$ cat src/rtl/problem_three_solver_if.sv
// rtl/problem_three_solver_if.sv - request/result bundle between a requester and the operand-recovery solver
//
// Signals (solver view):
//   start       in   request, only honoured while the solver is idle
//   s           in   function select (2 bits)
//   b           in   known operand (W bits)
//   target      in   observed result to invert (W bits)
//   busy        out  high while candidates are being swept
//   done        out  one-cycle pulse when results are valid
//   found       out  at least one candidate matched
//   a_first     out  lowest matching candidate (0 if none)
//   a_last      out  highest matching candidate (0 if none)
//   match_count out  number of matching candidates, 0..2^W (W+1 bits)
// Modports: master = requester, slave = solver.
interface problem_three_solver_if #(
    parameter int W = 8
);
    logic         start;
    logic [1:0]   s;
    logic [W-1:0] b;
    logic [W-1:0] target;
    logic         busy;
    logic         done;
    logic         found;
    logic [W-1:0] a_first;
    logic [W-1:0] a_last;
    logic [W:0]   match_count;

    modport master (
        output start, s, b, target,
        input  busy, done, found, a_first, a_last, match_count
    );

    modport slave (
        input  start, s, b, target,
        output busy, done, found, a_first, a_last, match_count
    );
endinterface

$ cat src/rtl/problem_three_solver.sv
// rtl/problem_three_solver.sv - sweeps every operand a to find those reproducing a selector result
//
// Ports:
//   clk    in   clock, rising edge
//   rst_n  in   asynchronous active-low reset
//   bus    problem_three_solver_if.slave (start/s/b/target in; busy/done/found/a_first/a_last/match_count out)
// Parameter:
//   W      operand/result width, 2..10; one candidate per clock, 2^W candidates per sweep
// Optional build macro:
//   SOLVER_EARLY_EXIT_EN  when defined the sweep stops on the first matching candidate
module problem_three_solver #(
    parameter int W = 8
) (
    input  logic                    clk,
    input  logic                    rst_n,
    problem_three_solver_if.slave   bus
);

    localparam logic [1:0] ST_IDLE  = 2'd0;
    localparam logic [1:0] ST_SWEEP = 2'd1;
    localparam logic [1:0] ST_DONE  = 2'd2;

    logic [1:0]   state_q,    state_d;
    logic [1:0]   s_q,        s_d;
    logic [W-1:0] b_q,        b_d;
    logic [W-1:0] target_q,   target_d;
    logic [W-1:0] cnt_q,      cnt_d;
    logic         found_q,    found_d;
    logic [W-1:0] a_first_q,  a_first_d;
    logic [W-1:0] a_last_q,   a_last_d;
    logic [W:0]   count_q,    count_d;

    // Candidate evaluation: f(cnt_q, b_q) under the latched select
    logic [W+1:0] tri_a;
    logic [W+1:0] b_ext;
    logic [W+1:0] abs_diff;
    logic [W-1:0] shl_a;
    logic [W-1:0] f_val;
    logic         match;

    always_comb begin
        // 3*a and the magnitude compare stay at W+2 bits so large products do not alias
        tri_a    = {2'b00, cnt_q} + {1'b0, cnt_q, 1'b0};
        b_ext    = {2'b00, b_q};
        abs_diff = (tri_a > b_ext) ? (tri_a - b_ext) : (b_ext - tri_a);
        shl_a    = cnt_q << 2;
        f_val    = '0;
        case (s_q)
            2'd0:    f_val = shl_a + (b_q >> 2);
            2'd1:    f_val = cnt_q + (b_q << 1);
            2'd2:    f_val = '0 - b_q;
            default: f_val = abs_diff[W-1:0];
        endcase
        match = (f_val == target_q);
    end

    always_comb begin
        state_d   = state_q;
        s_d       = s_q;
        b_d       = b_q;
        target_d  = target_q;
        cnt_d     = cnt_q;
        found_d   = found_q;
        a_first_d = a_first_q;
        a_last_d  = a_last_q;
        count_d   = count_q;
        case (state_q)
            ST_IDLE: begin
                if (bus.start) begin
                    s_d       = bus.s;
                    b_d       = bus.b;
                    target_d  = bus.target;
                    cnt_d     = '0;
                    found_d   = 1'b0;
                    a_first_d = '0;
                    a_last_d  = '0;
                    count_d   = '0;
                    state_d   = ST_SWEEP;
                end
            end
            ST_SWEEP: begin
                if (match) begin
                    count_d  = count_q + (W+1)'(1);
                    a_last_d = cnt_q;
                    if (!found_q) begin
                        a_first_d = cnt_q;
                        found_d   = 1'b1;
                    end
                end
                // Last candidate ends the sweep; the counter is not advanced past it
                if (&cnt_q) begin
                    state_d = ST_DONE;
                end else begin
                    cnt_d = cnt_q + W'(1);
                end
`ifdef SOLVER_EARLY_EXIT_EN
                if (match) begin
                    state_d = ST_DONE;
                end
`endif
            end
            ST_DONE: begin
                state_d = ST_IDLE;
            end
            default: begin
                state_d = ST_IDLE;
            end
        endcase
    end

    always_ff @(posedge clk or negedge rst_n) begin
        if (!rst_n) begin
            state_q   <= ST_IDLE;
            s_q       <= '0;
            b_q       <= '0;
            target_q  <= '0;
            cnt_q     <= '0;
            found_q   <= 1'b0;
            a_first_q <= '0;
            a_last_q  <= '0;
            count_q   <= '0;
        end else begin
            state_q   <= state_d;
            s_q       <= s_d;
            b_q       <= b_d;
            target_q  <= target_d;
            cnt_q     <= cnt_d;
            found_q   <= found_d;
            a_first_q <= a_first_d;
            a_last_q  <= a_last_d;
            count_q   <= count_d;
        end
    end

    // busy/done come straight from the state register, so reset drops them asynchronously
    assign bus.busy        = (state_q == ST_SWEEP);
    assign bus.done        = (state_q == ST_DONE);
    assign bus.found       = found_q;
    assign bus.a_first     = a_first_q;
    assign bus.a_last      = a_last_q;
    assign bus.match_count = count_q;

endmodule
$ cat src/flat_wrapper.sv
// flat-port wrapper written by rule: the top's interface ports become plain ports
module problem_three_solver_flat 
#(
    parameter int W = 8
)
  (clk, rst_n, bus_start, bus_s, bus_b, bus_target, bus_busy, bus_done, bus_found, bus_a_first, bus_a_last, bus_match_count);
  problem_three_solver_if #(.W(W)) bus_i ();
  input  logic clk;
  input  logic rst_n;
  input wire logic [$bits(bus_i.start)-1:0] bus_start;
  input wire logic [$bits(bus_i.s)-1:0] bus_s;
  input wire logic [$bits(bus_i.b)-1:0] bus_b;
  input wire logic [$bits(bus_i.target)-1:0] bus_target;
  output wire logic [$bits(bus_i.busy)-1:0] bus_busy;
  output wire logic [$bits(bus_i.done)-1:0] bus_done;
  output wire logic [$bits(bus_i.found)-1:0] bus_found;
  output wire logic [$bits(bus_i.a_first)-1:0] bus_a_first;
  output wire logic [$bits(bus_i.a_last)-1:0] bus_a_last;
  output wire logic [$bits(bus_i.match_count)-1:0] bus_match_count;
  assign bus_i.start = bus_start;
  assign bus_i.s = bus_s;
  assign bus_i.b = bus_b;
  assign bus_i.target = bus_target;
  assign bus_busy = bus_i.busy;
  assign bus_done = bus_i.done;
  assign bus_found = bus_i.found;
  assign bus_a_first = bus_i.a_first;
  assign bus_a_last = bus_i.a_last;
  assign bus_match_count = bus_i.match_count;
  problem_three_solver #(.W(W)) u_core (.clk(clk), .rst_n(rst_n), .bus(bus_i));
endmodule
$ cat config.mk
export PLATFORM = ihp-sg13g2
export DESIGN_NAME = problem_three_solver_flat
export DESIGN_NICKNAME = d
export VERILOG_FILES = /design/src/rtl/problem_three_solver_if.sv /design/src/rtl/problem_three_solver.sv /design/src/flat_wrapper.sv
export SDC_FILE = /design/constraint.sdc
export NUM_CORES = 1
export LEC_CHECK = 0
export ABC_AREA = 1
export ABC_CLOCK_PERIOD_IN_PS = 4300
export BUFFER_PORTS_ARGS = -buffer_cell sg13g2_buf_2
export CORE_MARGIN = 17
export CORE_UTILIZATION = 35
export DETAILED_ROUTE_END_ITERATION = 8
export SLEW_MARGIN = 15
export SYNTH_ARGS = -nofsm -noshare
export SYNTH_HDL_FRONTEND = slang
export SYNTH_SLANG_ARGS = --single-unit
$ cat constraint.sdc
create_clock -name clk -period 4.3 [get_ports clk]
set_clock_uncertainty 0.15 [all_clocks]
set_input_delay 0.215 -clock clk [delete_from_list [all_inputs] [get_ports clk]]
set_output_delay 0.215 -clock clk [all_outputs]
set_load 0.01 [all_outputs]
==> impl_metrics.env, run 1 <==
export IMPL_run_status="finished, final reports clean"
export IMPL_hold_path_endpoint="u_core.s_q[1]$_DFFE_PN0P_"
export IMPL_synth_cell_type_count=30
export IMPL_worstPathArrival_ns=2.93
export IMPL_synth_xor_xnor_area_share_pct=6.50
export IMPL_yosys_warnings=1
export IMPL_cts_repair_resized=0
export IMPL_critPathBufInv=3
export IMPL_placed_wire_length_estimate_um=11500
export IMPL_number_of_remaining_drc_errors=0
export IMPL_ctsLongestPathBuffers=2
export IMPL_flow_area_growth_from_synthesis_pct=7.28
export IMPL_grt_overflow_total=0
export IMPL_grt_use_total_pct=6.22
export IMPL_fp_dieArea_um2=31300
export IMPL_drv_fanout=0
export IMPL_worst_hold_startpoint="bus_s[1]"
export IMPL_power_total_mw=2.61
export IMPL_r2r_end="u_core.bus.match_count[1]$_DFFE_PN0P_"
export IMPL_fillers=1325
export IMPL_vias=3717
export IMPL_switching_power_mw=1.07
export IMPL_critical_path_endpoint_type="flop"
export IMPL_cts_root_buffer_cell="sg13g2_buf_8"
export IMPL_critical_path_max_fanout=8
export IMPL_swShare_pct=40.9
export IMPL_comb_power_share_pct=51.2
export IMPL_register_area_share_after_synthesis_pct=37.0
export IMPL_grt_start_max_net_pins=9
export IMPL_share_of_the_clock_period_used_by_the_worst_path_after_layout_pct=70.6
export IMPL_pins_over_slew_limit=0
export IMPL_postCtsHoldBufs=0
export IMPL_slowest_cell_on_crit_path="sg13g2_dfrbpq_1"
export IMPL_antenna_found_initial=0
export IMPL_synth_area_mux_share_pct=0.761
export IMPL_fraction_of_the_mapped_netlist_area_in_compound_gates_pct=11.4
export IMPL_worst_setup_path_type="flop to flop"
export IMPL_setup_viol=0
export IMPL_grt_pass1_wl_um=22800
export IMPL_final_antenna_net_count=0
export IMPL_nets=650
export IMPL_crit_path_frequent_cell="sg13g2_nand2_2"
export IMPL_syn_num_nets=588
export IMPL_cellLeakagePower_nw=789
export IMPL_row_count=37
export IMPL_n_tap_cell=0
export IMPL_timing_hold_worst_path_depth=3
export IMPL_postSynthRegisterBits=54
export IMPL_route_final_wire_length_um=14100
export IMPL_clock_fmax_mhz=330
export IMPL_p_int_mw=1.54
export IMPL_grt_pass1_vias=3717
export IMPL_n_antenna_cell=0
export IMPL_clock_latency_at_the_later_pin_of_the_worst_skew_pair_ns=0.18
export IMPL_synth_simple_area_share_pct=33.9
export IMPL_cts_tree="done"
export IMPL_power_ir_vdd_worst_uv=4210
export IMPL_reg2reg_from="u_core.cnt_q[1]$_DFFE_PN0P_"
export IMPL_final_layout_size_suffix_gt1_share_pct=14.5
export IMPL_finalSetupTns_ns=0
export IMPL_worstSetupStartpointType="flop"
export IMPL_numCtsBuffers=9
export IMPL_fp_coreArea_um2=19900
export IMPL_ff2ff_path_depth=25
export IMPL_syn_inst=567
export IMPL_wl_per_cell_um=22.4
export IMPL_post_cts_repair_setup_buffers=0
export IMPL_worst_endpoint_required_ns=4.20
export IMPL_powerDensity_nw_per_um2=341
export IMPL_path_clk_slew_ns=0.04
export IMPL_cap_violations=0
export IMPL_largest_family_of_logic_cells_by_synthesized_area="simple AND/OR/NAND/NOR gates"
export IMPL_relSlewSlack_pct=87.8
export IMPL_die_x_um=177
export IMPL_crit_path_max_incr_delay_ns=0.19
export IMPL_timing_hold_violations_final=0
export IMPL_critical_path_top_delay_family="simple AND/OR/NAND/NOR gates"
export IMPL_fp_dieH_um=177
export IMPL_gp_congestion=0.502
export IMPL_htreeDepth=3
export IMPL_power_share_of_the_clock_group_pct=11.0
export IMPL_rsz_0062_raised_after_global_routing="no"
export IMPL_drt_iter0_markers=221
export IMPL_floorplan_initialDensity_pct=35.9
export IMPL_hold_class="input port to flop"
export IMPL_cts_sinks=54
export IMPL_worstMarginPinSlew_ns=0.307
export IMPL_dr_pass1_iters=4
export IMPL_via_per_inst=5.91
export IMPL_power_frac_seq_pct=37.8
export IMPL_syn_cell_area_um2=7150
export IMPL_final_min_clock_period_ns=3.03
export IMPL_worst_r2r_setup_slack_ns=1.27
export IMPL_io_buffers=48
export IMPL_synth_area_per_cell_um2=12.6
export IMPL_top_ports=49
-- layout make-up --
| cell class | instances | area [um2] | share of cell area [%] |
|---|---|---|---|
| clock buffers | 9 | 212 | 2.77 |
| clock inverters | 2 | 10.9 | 0.142 |
| inverters | 79 | 434 | 5.65 |
| multi-input cells | 413 | 3760 | 49.0 |
| flip-flops and latches | 54 | 2650 | 34.5 |
| repair buffers | 72 | 610 | 7.95 |
-- how the worst max path moves through the flow --
stage / from / to / slack [ns] / cells after the start
4_1_cts: u_core.cnt_q[1]$_DFFE_PN0P_ / u_core.bus.match_count[1]$_DFFE_PN0P_ / 1.28 / 25
3_3_place_gp: u_core.cnt_q[1]$_DFFE_PN0P_ / u_core.bus.match_count[1]$_DFFE_PN0P_ / 1.41 / 27
6_report: u_core.cnt_q[1]$_DFFE_PN0P_ / u_core.bus.match_count[1]$_DFFE_PN0P_ / 1.27 / 25
2_1_floorplan: u_core.cnt_q[2]$_DFFE_PN0P_ / u_core.bus.a_first[7]$_DFFE_PN0P_ / 1.96 / 27
5_1_grt: u_core.cnt_q[1]$_DFFE_PN0P_ / u_core.bus.match_count[1]$_DFFE_PN0P_ / 0.98 / 27
3_5_place_dp: u_core.cnt_q[1]$_DFFE_PN0P_ / u_core.bus.match_count[1]$_DFFE_PN0P_ / 1.28 / 25
-- cells in the final DEF (no fill, tap or decap), types with 18 or more instances in the layout --
master / Yosys / final
sg13g2_nand2_2: 22 / 22
sg13g2_xnor2_1: 18 / 18
sg13g2_o21ai_1: 51 / 51
sg13g2_nor2_1: 47 / 47
sg13g2_nand3_1: 59 / 59
sg13g2_buf_2: 1 / 48
sg13g2_a21oi_1: 28 / 28
sg13g2_inv_1: 77 / 79
sg13g2_buf_1: 10 / 24
sg13g2_nand2_1: 125 / 125
sg13g2_dfrbpq_1: 54 / 54
-- cell families (layout without fill, tap and decap cells) --
| family | count (synthesis) | count (layout) |
|---|---|---|
| simple gates | 291 | 291 |
| buf+inv | 100 | 162 |
| compound gates | 87 | 87 |
| flops | 54 | 54 |
| xor+xnor | 32 | 32 |
| mux | 3 | 3 |
-- routing by layer --
| metal | global-route usage [%] | up-vias | wire [um] |
|---|---|---|---|
| Metal4 | 0.144 | 0 | 638 |
| Metal3 | 9.79 | 104 | 5970 |
| Metal2 | 15.6 | 1646 | 7480 |
| Metal1 | - | 1967 | - |
| Metal5 | 0 | - | 0 |
-- worst register-to-register path: stages, from the launching register on --
cell,delay [ns]
sg13g2_dfrbpq_1,0.19
sg13g2_buf_1,0.16
sg13g2_nand2_1,0.14
sg13g2_nand2_1,0.09
sg13g2_nand2_2,0.07
sg13g2_xnor2_1,0.13
sg13g2_nor2_1,0.11
sg13g2_nor2_1,0.15
sg13g2_nor2b_2,0.16
sg13g2_nand2_2,0.06
sg13g2_nand2_2,0.04
sg13g2_nand2_2,0.05
sg13g2_nand2_2,0.08
sg13g2_nand2_2,0.17
sg13g2_nand2_2,0.07
sg13g2_nand2_1,0.05
sg13g2_nand2b_1,0.06
sg13g2_nor2b_1,0.12
sg13g2_nor3_2,0.05
sg13g2_nor2_2,0.05
sg13g2_nand2_1,0.09
sg13g2_nor2_2,0.07
sg13g2_nand2_2,0.13
sg13g2_buf_1,0.17
sg13g2_buf_1,0.16
sg13g2_o21ai_1,0.11
-- power by group through the flow --
stage | Combinational [mW] | Clock, mW | Sequential (mW)
floorplan | 1.08 | 0 | 0.959
global placement | 1.30 | 0 | 0.990
detailed placement | 1.32 | 0 | 0.993
CTS | 1.33 | 0.295 | 0.986
global route | 1.51 | 0.313 | 1.00
finish | 1.34 | 0.288 | 0.987
-- sequential cells by signal, summed over array words and instances (netlist names) --
register,cells
u_core.bus.match_count,9
u_core.b_q,8
u_core.bus.a_first,8
u_core.bus.a_last,8
u_core.cnt_q,8
u_core.target_q,8
u_core.s_q,2
u_core.state_q,2
u_core.bus.found,1
-- synthesized netlist by cell type --
master / n / area share (%)
sg13g2_a221oi_1: 4 / 0.81
sg13g2_buf_16: 1 / 0.63
sg13g2_nand2b_1: 9 / 1.1
sg13g2_buf_8: 6 / 2.0
sg13g2_and3_1: 4 / 0.71
sg13g2_nand2_2: 22 / 3.3
sg13g2_nor2_1: 47 / 4.8
sg13g2_buf_1: 10 / 1.0
sg13g2_nor2_2: 6 / 0.91
sg13g2_nor3_2: 1 / 0.23
sg13g2_buf_4: 3 / 0.61
sg13g2_buf_2: 1 / 0.13
sg13g2_or2_1: 1 / 0.13
sg13g2_nand3_1: 59 / 7.5
sg13g2_inv_2: 2 / 0.20
sg13g2_a22oi_1: 4 / 0.61
sg13g2_inv_1: 77 / 5.9
sg13g2_nor2b_2: 1 / 0.18
sg13g2_xnor2_1: 18 / 3.7
sg13g2_a21oi_1: 28 / 3.6
sg13g2_mux2_1: 3 / 0.76
sg13g2_nor3_1: 4 / 0.51
sg13g2_nand3b_1: 2 / 0.36
sg13g2_o21ai_1: 51 / 6.5
sg13g2_dfrbpq_1: 54 / 37
sg13g2_xor2_1: 14 / 2.8
sg13g2_nand2_1: 125 / 13
sg13g2_nor2b_1: 6 / 0.76
sg13g2_and2_1: 2 / 0.25
sg13g2_nand2b_2: 2 / 0.41
-- per-stage QoR --
stage                     utilization, %  cell area (um2)  cells  hold slack [ns]  worst slack, ns
final                               38.5             7670    629           0.0471             1.27
after global routing                38.5             7670    629           0.0333            0.976
after CTS                           38.5             7670    629           0.0355             1.28
after detailed placement            37.4             7450    618            0.128             1.28
after global placement              37.4             7450    618            0.127             1.41
after floorplan                        -             7150    567            0.139             1.96
(Power assumes the default switching activity.)
==> inputs of run 2 (changes only) <==
ABC_CLOCK_PERIOD_IN_PS = 2800   (was 4300)
clock period = 2.8 ns   (was 4.3 ns; I/O delays follow)
==> impl_metrics.env, run 2 (synthesis gave the netlist of run 1 again) <==
export IMPL_nets=692
export IMPL_drt_iter0_markers=181
export IMPL_dr_pass1_iters=4
export IMPL_placed_wire_length_estimate_um=11300
export IMPL_finalSetupTns_ns=0
export IMPL_fp_dieH_um=177
export IMPL_clock_latency_at_the_later_pin_of_the_worst_skew_pair_ns=0.17
export IMPL_slowest_cell_on_crit_path="sg13g2_dfrbpq_2"
export IMPL_numCtsBuffers=9
export IMPL_setup_viol=0
export IMPL_crit_path_max_incr_delay_ns=0.25
export IMPL_cellLeakagePower_nw=764
export IMPL_worstSetupStartpointType="flop"
export IMPL_number_of_remaining_drc_errors=0
export IMPL_drv_fanout=0
export IMPL_cts_root_buffer_cell="sg13g2_buf_8"
export IMPL_n_tap_cell=0
export IMPL_timing_hold_violations_final=0
export IMPL_critical_path_endpoint_type="flop"
export IMPL_worstPathArrival_ns=2.49
export IMPL_flow_area_growth_from_synthesis_pct=15.6
export IMPL_fp_dieArea_um2=31300
export IMPL_wl_per_cell_um=20.7
export IMPL_final_min_clock_period_ns=2.60
export IMPL_relSlewSlack_pct=86.9
export IMPL_hold_ws_ns=0.0220
export IMPL_clock_fmax_mhz=384
export IMPL_power_ir_vdd_worst_uv=8760
export IMPL_route_final_wire_length_um=13900
export IMPL_final_antenna_net_count=0
export IMPL_ff2ff_path_depth=29
export IMPL_path_clk_slew_ns=0.03
export IMPL_finish_utilization_pct=41.5
export IMPL_most_common_layout_cells="sg13g2_nand2_1 (117), sg13g2_inv_1 (77), sg13g2_nand3_1 (59)"
export IMPL_cts_sinks=54
export IMPL_n_antenna_cell=0
export IMPL_antenna_found_initial=0
export IMPL_grt_overflow_total=0
export IMPL_dpl_ws_ns=-0.0182
export IMPL_grt_pass1_vias=3817
export IMPL_vias=3786
export IMPL_htreeDepth=3
export IMPL_largest_register_ff_count=9
export IMPL_reg2reg_from="u_core.cnt_q[1]$_DFFE_PN0P_"
export IMPL_fp_coreArea_um2=19900
export IMPL_placedCellCount=630
export IMPL_worstMarginPinSlew_ns=0.328
export IMPL_most_common_cell_after_layout_fill_and_taps_aside="sg13g2_nand2_1"
export IMPL_via_per_inst=5.64
export IMPL_placed_cell_area_um2=7550
export IMPL_critical_path_max_fanout=7
export IMPL_final_layout_size_suffix_gt1_share_pct=18.5
export IMPL_grt_start_max_net_pins=9
export IMPL_critical_path_startpoint="u_core.cnt_q[1]$_DFFE_PN0P_"
export IMPL_crit_path_frequent_cell="sg13g2_nand2_2"
export IMPL_final_cells=671
export IMPL_hold_class="input port to asynchronous set/reset pin"
export IMPL_run_status="finished, final reports clean"
export IMPL_grt_use_total_pct=6.06
export IMPL_top_ports=49
export IMPL_worst_endpoint_required_ns=2.69
export IMPL_ctsLongestPathBuffers=2
export IMPL_cap_violations=0
export IMPL_pins_over_slew_limit=0
export IMPL_grt_pass1_wl_um=22500
export IMPL_gp_congestion=0.490
export IMPL_floorplan_initialDensity_pct=35.9
export IMPL_timing_final_ws_setup_ns=0.196
export IMPL_final_area_um2=8260
export IMPL_cts_tree="done"
export IMPL_share_of_the_clock_period_used_by_the_worst_path_after_layout_pct=93.0
export IMPL_row_count=37
export IMPL_power_total_mw=4.16
export IMPL_worst_setup_path_type="flop to flop"
export IMPL_powerDensity_nw_per_um2=503
export IMPL_io_buffers=48
export IMPL_die_x_um=177
[run 2: cell types whose count changed in the layout (fill, tap and decap cells not counted), sizes merged]
cell,change
buf,+24
dlygate4sd3,+18
[run 2: final cells by class]
type / count / area [um2]
clock buffers: 9 / 212
clock inverters: 2 / 10.9
fillers: 1290 / 11700
inverters: 79 / 441
multi-input cells: 413 / 3800
flip-flops and latches: 54 / 2660
repair buffers: 114 / 1140
[run 2: critical path, delay by kind of cell (launching register included)]
kind	cells	cell delay (ns)
flops	1	0.25
compound gates	1	0.06
simple gates	25	1.67
buf+inv	3	0.34
[run 2: what timing repair did]
action                                  4_1_cts  5_1_grt
resized for setup                             1       30
setup buffers                                 1       11
pin swaps                                     1       13
endpoints found under the hold margin        18        0
endpoints found under the setup margin        3       26
hold buffers                                 18        0
[run 2: final timing paths]
path | slack, ns | to
max | 0.20 | u_core.bus.a_last[1]$_DFFE_PN0P_
min | 0.02 | u_core.b_q[3]$_DFFE_PN0P_
max reg2reg | 0.20 | u_core.bus.a_last[1]$_DFFE_PN0P_
min reg2reg | 0.13 | u_core.bus.a_first[3]$_DFFE_PN0P_
max in group asynchronous | 1.76 | u_core.bus.a_last[7]$_DFFE_PN0P_
min in group clk | 0.13 | u_core.bus.a_first[3]$_DFFE_PN0P_
[run 2: routing by layer]
layer   wire length [um]  vias up  track usage, %  part of all wire, %
Metal1                 -     2053               -                    -
Metal2              7340     1665            14.8                   53
Metal3              6010       65            9.77                   43
Metal4               529        3           0.216                  3.8
Metal5                17        -               0                 0.12
[run 2: power breakdown]
group | internal (mW) | total, mW | switching [mW]
registers | 1.37 | 1.53 | 0.152
clock network | 0.239 | 0.428 | 0.189
logic | 0.890 | 2.20 | 1.31
==> inputs of run 3 (changes only) <==
BUFFER_PORTS_ARGS = not set   (was -buffer_cell sg13g2_buf_2)
DONT_BUFFER_PORTS = 1   (was not set)
==> impl_metrics.env, run 3 (synthesis gave the netlist of run 1 again) <==
export IMPL_drv_fanout=0
export IMPL_worst_r2r_setup_slack_ns=0.15
export IMPL_slowest_cell_on_crit_path="sg13g2_dfrbpq_2"
export IMPL_worstSetupStartpointType="flop"
export IMPL_r2r_end="u_core.bus.a_last[1]$_DFFE_PN0P_"
export IMPL_powerDensity_nw_per_um2=531
export IMPL_critical_path_endpoint_type="flop"
export IMPL_n_antenna_cell=0
export IMPL_timing_hold_violations_final=0
export IMPL_fp_dieH_um=177
export IMPL_power_ir_vdd_worst_uv=9510
export IMPL_cellLeakagePower_nw=778
export IMPL_gp_congestion=0.490
export IMPL_setup_viol=0
export IMPL_cts_tree="done"
export IMPL_nets=660
export IMPL_floorplan_initialDensity_pct=35.9
export IMPL_reg2reg_from="u_core.cnt_q[2]$_DFFE_PN0P_"
export IMPL_vias=3832
export IMPL_io_buffers=0
export IMPL_via_per_inst=6.00
export IMPL_pins_over_slew_limit=0
export IMPL_grt_pass1_wl_um=22600
export IMPL_worst_endpoint_required_ns=2.69
export IMPL_critical_path_startpoint="u_core.cnt_q[2]$_DFFE_PN0P_"
export IMPL_largest_register_ff_count=9
export IMPL_ctsLongestPathBuffers=2
export IMPL_grt_pass1_vias=3644
export IMPL_cts_root_buffer_cell="sg13g2_buf_8"
export IMPL_crit_path_frequent_cell="sg13g2_nand2_2"
export IMPL_row_count=37
export IMPL_number_of_remaining_drc_errors=0
export IMPL_cts_sinks=54
export IMPL_rsz_0062_raised_after_global_routing="yes"
export IMPL_fp_dieArea_um2=31300
export IMPL_dr_pass1_iters=4
export IMPL_relSlewSlack_pct=87.3
export IMPL_most_common_layout_cells="sg13g2_nand2_1 (110), sg13g2_inv_1 (78), sg13g2_nand3_1 (59)"
export IMPL_numCtsBuffers=9
export IMPL_path_clk_slew_ns=0.03
export IMPL_run_status="finished, final reports clean"
export IMPL_htreeDepth=3
export IMPL_placed_wire_length_estimate_um=11100
export IMPL_hold_class="input port to flop"
export IMPL_n_tap_cell=0
export IMPL_cap_violations=0
export IMPL_metal3_wirelength_um=6120
export IMPL_hold_ws_ns=0.118
export IMPL_fillers=1287
export IMPL_antenna_found_initial=0
export IMPL_worstMarginPinSlew_ns=0.318
export IMPL_final_layout_size_suffix_gt1_share_pct=13.3
export IMPL_critical_path_max_fanout=8
export IMPL_most_common_cell_after_layout_fill_and_taps_aside="sg13g2_nand2_1"
export IMPL_route_final_wire_length_um=15000
export IMPL_clock_fmax_mhz=378
export IMPL_worst_setup_path_type="flop to flop"
export IMPL_ff2ff_path_depth=25
export IMPL_fp_coreArea_um2=19900
export IMPL_final_min_clock_period_ns=2.65
export IMPL_final_area_um2=8050
export IMPL_critical_path_destination="u_core.bus.a_last[1]$_DFFE_PN0P_"
export IMPL_grt_use_total_pct=6.16
export IMPL_share_of_the_clock_period_used_by_the_worst_path_after_layout_pct=94.5
export IMPL_placed_cell_area_um2=7010
export IMPL_crit_path_max_incr_delay_ns=0.25
export IMPL_drt_iter0_markers=266
export IMPL_grt_start_max_net_pins=55
export IMPL_finalSetupTns_ns=0
export IMPL_flow_area_growth_from_synthesis_pct=12.6
export IMPL_worstPathArrival_ns=2.54
export IMPL_top_ports=49
export IMPL_metal2_length_um=8060
export IMPL_final_antenna_net_count=0
export IMPL_clock_latency_at_the_later_pin_of_the_worst_skew_pair_ns=0.18
export IMPL_grt_overflow_total=0
export IMPL_die_x_um=177
export IMPL_wl_per_cell_um=23.4
export IMPL_metal4WireLength_um=772
-- run 3: cell count changes in the layout (fill, tap and decap cells not counted), moves of 2 or more --
| cell | previous run | this run |
|---|---|---|
| sg13g2_buf_1 | 35 | 49 |
| sg13g2_buf_2 | 57 | 6 |
| sg13g2_buf_8 | 11 | 15 |
| sg13g2_inv_2 | 3 | 1 |
| sg13g2_nand2_1 | 117 | 110 |
| sg13g2_nand2_2 | 30 | 37 |
-- run 3: metal layers --
metal / track usage, % / part of all wire [%] / vias up
Metal5: 0 / 0.073 / -
Metal4: 0.173 / 5.2 / 2
Metal3: 9.28 / 41 / 115
Metal2: 15.9 / 54 / 1730
Metal1: - / - / 1985
-- run 3: critical path, delay by kind of cell, from the launching register on --
kind / cells / cell delay (ns)
buffers and inverters: 4 / 0.46
xor gates and xnor gates: 1 / 0.16
DFF: 1 / 0.25
and+or+nand+nor: 17 / 1.29
AOI/OAI and AO/OA: 3 / 0.18
-- run 3: final cells by class --
class	count	area (um2)	share of cell area, %
multi-input combinational	413	3840	47.7
inverter	79	443	5.50
clock inverter	2	10.9	0.135
timing repair buffer	82	891	11.1
sequential	54	2660	33.0
clock buffer	9	212	2.64
-- run 3: worst min-delay path by stage --
| stage | from | endpoint | slack [ns] | cells past startpoint |
|---|---|---|---|---|
| 6_report | bus_start | u_core.b_q[1]$_DFFE_PN0P_ | 0.12 | 2 |
| 5_1_grt | bus_start | u_core.b_q[1]$_DFFE_PN0P_ | 0.12 | 2 |
| 4_1_cts | bus_start | u_core.b_q[1]$_DFFE_PN0P_ | 0.11 | 2 |
| 3_5_place_dp | bus_b[3] | u_core.b_q[3]$_DFFE_PN0P_ | 0.09 | 2 |
| 3_3_place_gp | bus_b[5] | u_core.b_q[5]$_DFFE_PN0P_ | 0.09 | 2 |
| 2_1_floorplan | rst_n | u_core.b_q[0]$_DFFE_PN0P_ | 0.09 | 0 |
-- run 3: per-stage QoR --
stage	power (mW)	worst slack, ns	cells	util, %
floorplan	3.13	0.458	567	-
global placement	3.47	0.0217	570	35.2
detailed placement	3.52	-0.0987	570	35.2
CTS	4.02	0.0206	605	38.1
global route	4.60	-0.0583	639	40.4
finish	4.28	0.153	639	40.4
-- run 3: where the power goes --
part / internal (mW) / switching, mW
combinational: 0.921 / 1.37
sequential: 1.37 / 0.185
clock: 0.239 / 0.189
total: 2.53 / 1.74
-- run 3: what timing repair did --
| action | 4_1_cts | 5_1_grt |
|---|---|---|
| resized for setup | 3 | 42 |
| setup buffers | 5 | 26 |
| pin swaps | 2 | 16 |
| hold buffers | 19 | 0 |
| hold endpoints to repair | 72 | 0 |
| setup endpoints to repair | 23 | 26 |
